File: src/rtl/minibyte_bus_arbiter.sv
// rtl/minibyte_bus_arbiter.sv - two-port round-robin arbiter for the shared minibyte memory/IO bus
// Fixed-length bus cycles with registered outputs, one-cycle acks and a turnaround cycle after writes.
module minibyte_bus_arbiter #(
    parameter int ADDR_W        = 7,
    parameter int DATA_W        = 8,
    parameter int ACCESS_CYCLES = 2
) (
    input  logic              clk_in,
    input  logic              rst_in,
    input  logic              m0_req,
    input  logic              m0_we,
    input  logic [ADDR_W-1:0] m0_addr,
    input  logic [DATA_W-1:0] m0_wdata,
    output logic              m0_ack,
    output logic [DATA_W-1:0] m0_rdata,
    input  logic              m1_req,
    input  logic              m1_we,
    input  logic [ADDR_W-1:0] m1_addr,
    input  logic [DATA_W-1:0] m1_wdata,
    output logic              m1_ack,
    output logic [DATA_W-1:0] m1_rdata,
    input  logic [DATA_W-1:0] data_in,
    output logic [ADDR_W-1:0] addr_out,
    output logic [DATA_W-1:0] data_out,
    output logic              we_out,
    output logic              drive_out,
    output logic [1:0]        grant_out
);

    localparam int CNT_W = 4;
    localparam logic [CNT_W-1:0] CNT_LOAD = CNT_W'(ACCESS_CYCLES - 1);

    typedef enum logic [1:0] {IDLE, ACCESS, DONE, TURN} state_t;

    state_t            state_q, state_d;
    logic [CNT_W-1:0]  cnt_q, cnt_d;
    logic              port_q, port_d;
    logic              we_q, we_d;
    logic              last_grant_q, last_grant_d;
    logic [ADDR_W-1:0] addr_q, addr_d;
    logic [DATA_W-1:0] data_out_q, data_out_d;
    logic              we_out_q, we_out_d;
    logic              drive_out_q, drive_out_d;
    logic [1:0]        grant_q, grant_d;
    logic              m0_ack_q, m0_ack_d;
    logic              m1_ack_q, m1_ack_d;
    logic [DATA_W-1:0] m0_rdata_q, m0_rdata_d;
    logic [DATA_W-1:0] m1_rdata_q, m1_rdata_d;
    logic              sel;

    always_comb begin
        state_d      = state_q;
        cnt_d        = cnt_q;
        port_d       = port_q;
        we_d         = we_q;
        last_grant_d = last_grant_q;
        addr_d       = addr_q;
        data_out_d   = data_out_q;
        we_out_d     = we_out_q;
        drive_out_d  = drive_out_q;
        grant_d      = grant_q;
        m0_ack_d     = 1'b0;
        m1_ack_d     = 1'b0;
        m0_rdata_d   = '0;
        m1_rdata_d   = '0;
        // On a tie the port that did not win last time takes the bus.
        sel          = (m0_req && m1_req) ? ~last_grant_q : m1_req;

        case (state_q)
            IDLE: begin
                if (m0_req || m1_req) begin
                    port_d      = sel;
                    we_d        = sel ? m1_we : m0_we;
                    addr_d      = sel ? m1_addr : m0_addr;
                    data_out_d  = we_d ? (sel ? m1_wdata : m0_wdata) : '0;
                    we_out_d    = we_d;
                    drive_out_d = we_d;
                    grant_d     = sel ? 2'b10 : 2'b01;
                    cnt_d       = CNT_LOAD;
                    state_d     = ACCESS;
                end
            end
            ACCESS: begin
                if (cnt_q == '0) begin
                    state_d     = DONE;
                    we_out_d    = 1'b0;
                    drive_out_d = 1'b0;
                    data_out_d  = '0;
                    if (port_q) begin
                        m1_ack_d   = 1'b1;
                        m1_rdata_d = we_q ? '0 : data_in;
                    end else begin
                        m0_ack_d   = 1'b1;
                        m0_rdata_d = we_q ? '0 : data_in;
                    end
                end else begin
                    cnt_d = cnt_q - CNT_W'(1);
                end
            end
            DONE: begin
                last_grant_d = port_q;
                addr_d       = '0;
                data_out_d   = '0;
                we_out_d     = 1'b0;
                drive_out_d  = 1'b0;
                grant_d      = 2'b00;
                state_d      = we_q ? TURN : IDLE;
            end
            TURN: begin
                state_d = IDLE;
            end
            default: begin
                state_d = IDLE;
            end
        endcase
    end

    always_ff @(posedge clk_in or posedge rst_in) begin
        if (rst_in) begin
            state_q      <= IDLE;
            cnt_q        <= '0;
            port_q       <= 1'b0;
            we_q         <= 1'b0;
            last_grant_q <= 1'b1;
            addr_q       <= '0;
            data_out_q   <= '0;
            we_out_q     <= 1'b0;
            drive_out_q  <= 1'b0;
            grant_q      <= 2'b00;
            m0_ack_q     <= 1'b0;
            m1_ack_q     <= 1'b0;
            m0_rdata_q   <= '0;
            m1_rdata_q   <= '0;
        end else begin
            state_q      <= state_d;
            cnt_q        <= cnt_d;
            port_q       <= port_d;
            we_q         <= we_d;
            last_grant_q <= last_grant_d;
            addr_q       <= addr_d;
            data_out_q   <= data_out_d;
            we_out_q     <= we_out_d;
            drive_out_q  <= drive_out_d;
            grant_q      <= grant_d;
            m0_ack_q     <= m0_ack_d;
            m1_ack_q     <= m1_ack_d;
            m0_rdata_q   <= m0_rdata_d;
            m1_rdata_q   <= m1_rdata_d;
        end
    end

    assign addr_out  = addr_q;
    assign data_out  = data_out_q;
    assign we_out    = we_out_q;
    assign drive_out = drive_out_q;
    assign grant_out = grant_q;
    assign m0_ack    = m0_ack_q;
    assign m1_ack    = m1_ack_q;
    assign m0_rdata  = m0_rdata_q;
    assign m1_rdata  = m1_rdata_q;

endmodule

File: config.mk
export PLATFORM = ihp-sg13g2
export DESIGN_NAME = minibyte_bus_arbiter
export DESIGN_NICKNAME = d
export VERILOG_FILES = /design/src/rtl/minibyte_bus_arbiter.sv
export SDC_FILE = /design/constraint.sdc
export NUM_CORES = 1
export LEC_CHECK = 0
export BUFFER_PORTS_ARGS = -buffer_cell sg13g2_buf_2
export CAP_MARGIN = 20
export CORE_ASPECT_RATIO = 1.5
export CORE_MARGIN = 20
export CORE_UTILIZATION = 40
export DETAILED_ROUTE_END_ITERATION = 8
export HOLD_SLACK_MARGIN = 0.1
export PLACE_DENSITY = 0.79
export SYNTH_ARGS = -nofsm -noshare
export SYNTH_HDL_FRONTEND = slang
export SYNTH_SLANG_ARGS = --single-unit
File: constraint.sdc
create_clock -name clk_in -period 1.05 [get_ports clk_in]
set_input_delay 0.105 -clock clk_in [delete_from_list [all_inputs] [get_ports clk_in]]
set_output_delay 0.105 -clock clk_in [all_outputs]
set_load 0.005 [all_outputs]
==> metrics.txt <==
area share of the largest cell type after synthesis=61.0%; row count=30; Final Cell Area=around 0.0049 mm²; Slew Viols, Final=0; Die H=156 µm; worst endpoint required time=1.15 ns; CTS tree=done; Synth Instances=183; CTS Buf Count=9; P_int=around 4.3 mW; crit path max fanout=8; share of layout cells above drive strength 1=between 30% and 40%; Max IR drop VDD=between 10 and 15 mV; Netlist cell types=28; DRC=0; antenna viol nets, final=0; initial antenna violation count=0; count leader, synth=dfrbpq_1; area delta synth->final=36.7%; Critical R2R Launch=cnt_q[3]; Yosys top cell by area=dfrbpq_1; syn nets=about 230; GRT overflow=0; Critical-path top delay cell=or4_1; Clk pwr share=a little under an eighth; Via density=between 5 and 6; Area contributors post-synth=dfrbpq_1, mux2_1, and2_1, o21ai_1, a21o_1; HP Class=in -> reg; WP data arrival=1.19 ns; final hold violation count=0; max incr delay on CP=about 0.22 ns; outcome=complete, but fails checks; CP Capture Type=flop; max-fanout violation count=0; root buffer cell=buf_4; hold path startpoint=m0_addr[5]; DP HPWL=just over 6000 µm; Via Count=around 1,700; power per cell area=about 1100 mW/mm²; Skew-Pair Late Insertion Delay=between 0.2 and 0.25 ns; worst slew pin tran=between 0.2 and 0.25 ns; Finish-stage setup viols=13; Tot GR Track Use=approximately 5.8%; I/O pin total=81; largest net degree at the start of global routing=9; routability cong.=0.525; drt pass-1 iters=4; critical path type=reg -> reg; Yosys reg bits=between 40 and 50; Detailed Route WL=around 7600 µm; Worst Slack Setup Final=-0.0430 ns; Avg Cell Area, Syn=~20 µm²; Tcrit/Tclk final=104%; Tapcell Cnt=0; Routed WL per cell=24.3 µm; Initial Utilization=about two fifths; core area=around 0.009 mm²; CTS sink cnt=45; max-cap violations=0; min cycle time layout=between 1 and 1.5 ns; antenna fix cells=0; overall die width=roughly 120 µm; predominant post-synthesis flop cell=dfrbpq_1; RSZ-0062 raised after global routing=true; Design Power=~5.7 mW; failing checks=setup timing; clk buf depth=2; first-pass GRT wire length=around 11,000 µm; synthesized area=~0.0036 mm²; DP Area=roughly 0.0045 mm²; Max Clk Rate=approximately 900 MHz; Seq pwr share=between 50% and 60%; Lkg Pwr=between 200 and 300 nW; Cell Chain, Critical Path=or4_1 > a221oi_1 > and4_1 > buf_8 > a21o_1; Synthesis Warnings=1; CP Launch Point=cnt_q[3]; Worst-path clk slew=~0.04 ns; switching pwr=about 1.3 mW; die area=roughly 0.018 mm²; vias in the first global route=1,738; Nets=approximately 360; Slew Limit Headroom=~90%; type of origin of the critical path=flop; detailed router's first-iteration violation count=54; CTS H-tree depth=3; synth cell count leaders=dfrbpq_1, and2_1, o21ai_1, nand2_1, a21o_1; Layout fillers=between 400 and 500; Comb power frac=between 30% and 40%; sequential area share after synthesis=61.0%; switching share of power=between 20% and 30%; clk_skew=between 0.006 and 0.007 ns; # port buffers=80
[metal layers]
metal | vias to the layer above | track usage [%] | wire [µm] | share of wire [%]
Metal5 | - | 0 | 0 | 0
Metal2 | 731 | 16.2 | 4320 | 57
Metal3 | 30 | 8.14 | 3090 | 40
Metal1 | 913 | - | - | -
Metal4 | 0 | 0 | 222 | 2.9
[path summary, 6_finish.rpt]
| path | slack (ns) | to | cells after the start |
|---|---|---|---|
| min | 0.11 | addr_out[5] | 3 |
| min reg2reg | 0.29 | grant_out[1] | 2 |
| max reg2reg | -0.04 | data_out[4] | 5 |
| max in group asynchronous | 0.61 | addr_out[1] | 3 |
| min in group asynchronous | 0.13 | m0_rdata[1] | 2 |
| max | -0.04 | data_out[4] | 5 |
[through the flow]
| stage | setup WS [ns] | TNS [ns] | cells | hold slack [ns] | util, % |
|---|---|---|---|---|---|
| finish | -0.0430 | -0.304 | 314 | 0.114 | 56.4 |
| global placement | -0.0457 | -0.742 | 279 | 0.261 | 51.1 |
| floorplan | -0.0600 | -0.484 | 183 | 0.192 | - |
| global route | -0.0774 | -0.858 | 314 | 0.113 | 56.4 |
| detailed placement | -0.0888 | -1.37 | 279 | 0.261 | 51.1 |
| CTS | -0.0336 | -0.234 | 314 | 0.104 | 56.1 |
[worst max-delay path, delay by kind of cell (launching register included)]
family	cells	cell delay, ns
flops	1	0.19
simple gates	2	0.43
compound gates	2	0.27
buf+inv	1	0.10
[registers in the layout, indices dropped and copies added (netlist names)]
| register | flops |
|---|---|
| m1_rdata | 8 |
| m0_ack | 1 |
| grant_out | 2 |
| data_out | 8 |
| drive_out | 1 |
| m1_ack | 1 |
| last_grant_q | 1 |
| addr_out | 7 |
| state_q | 2 |
| cnt_q | 4 |
| port_q | 1 |
| m0_rdata | 8 |
| we_q | 1 |
[power groups by stage]
stage / Sequential (mW) / Combinational [mW] / Clock (mW)
floorplan: 3.28 / 0.970 / 0
detailed placement: 3.29 / 1.63 / 0
global placement: 3.28 / 1.59 / 0
finish: 3.26 / 1.72 / 0.673
global route: 3.30 / 1.90 / 0.759
CTS: 3.26 / 1.73 / 0.691
[layout by cell type (no fill, tap or decap)]
| cell type | instances |
|---|---|
| a21o_1 | 10 |
| a21oi_1 | 8 |
| a221oi_1 | 2 |
| and2_1 | 15 |
| and3_1 | 7 |
| and4_1 | 1 |
| buf_1 | 26 |
| buf_2 | 86 |
| buf_4 | 10 |
| buf_8 | 2 |
| dfrbpq_1 | 45 |
| dlygate4sd3_1 | 13 |
| inv_1 | 9 |
| inv_2 | 1 |
| mux2_1 | 8 |
| mux2_2 | 3 |
| nand2_1 | 14 |
| nand2b_1 | 7 |
| nand2b_2 | 1 |
| nand3_1 | 2 |
| nand3b_1 | 1 |
| nor2_1 | 7 |
| nor2b_1 | 9 |
| nor3_1 | 2 |
| nor3_2 | 2 |
| nor4_1 | 1 |
| nor4_2 | 1 |
| o21ai_1 | 15 |
| or2_1 | 2 |
| or2_2 | 2 |
| or4_1 | 1 |
| xnor2_1 | 1 |
[final cells by class]
| type | count | area [µm²] | share of cell area [%] |
|---|---|---|---|
| timing repair buffer | 128 | 1240 | 25.2 |
| inverter | 7 | 39.9 | 0.808 |
| clock buffer | 9 | 131 | 2.65 |
| multi-input combinational | 122 | 1300 | 26.4 |
| sequential | 45 | 2200 | 44.6 |
| clock inverter | 3 | 16.3 | 0.331 |
[kinds of logic after synthesis]
group | Yosys count | synth area share, %
AOI/OAI and AO/OA | 35 | 10.1
and+or+nand+nor | 75 | 19.2
muxes | 11 | 5.68
buffers and inverters | 16 | 3.57
DFF | 45 | 61.0
xor gates and xnor gates | 1 | 0.402
[repair_timing]
action | CTS | global route
pin swaps | 14 | 6
endpoints found under the setup margin | 22 | 26
hold buffers | 13 | 0
gates cloned | 0 | 0
hold endpoints to repair | 21 | 0
gates resized for setup | 2 | 3
setup buffers | 10 | 1
Power figures use the tool's default switching activity.
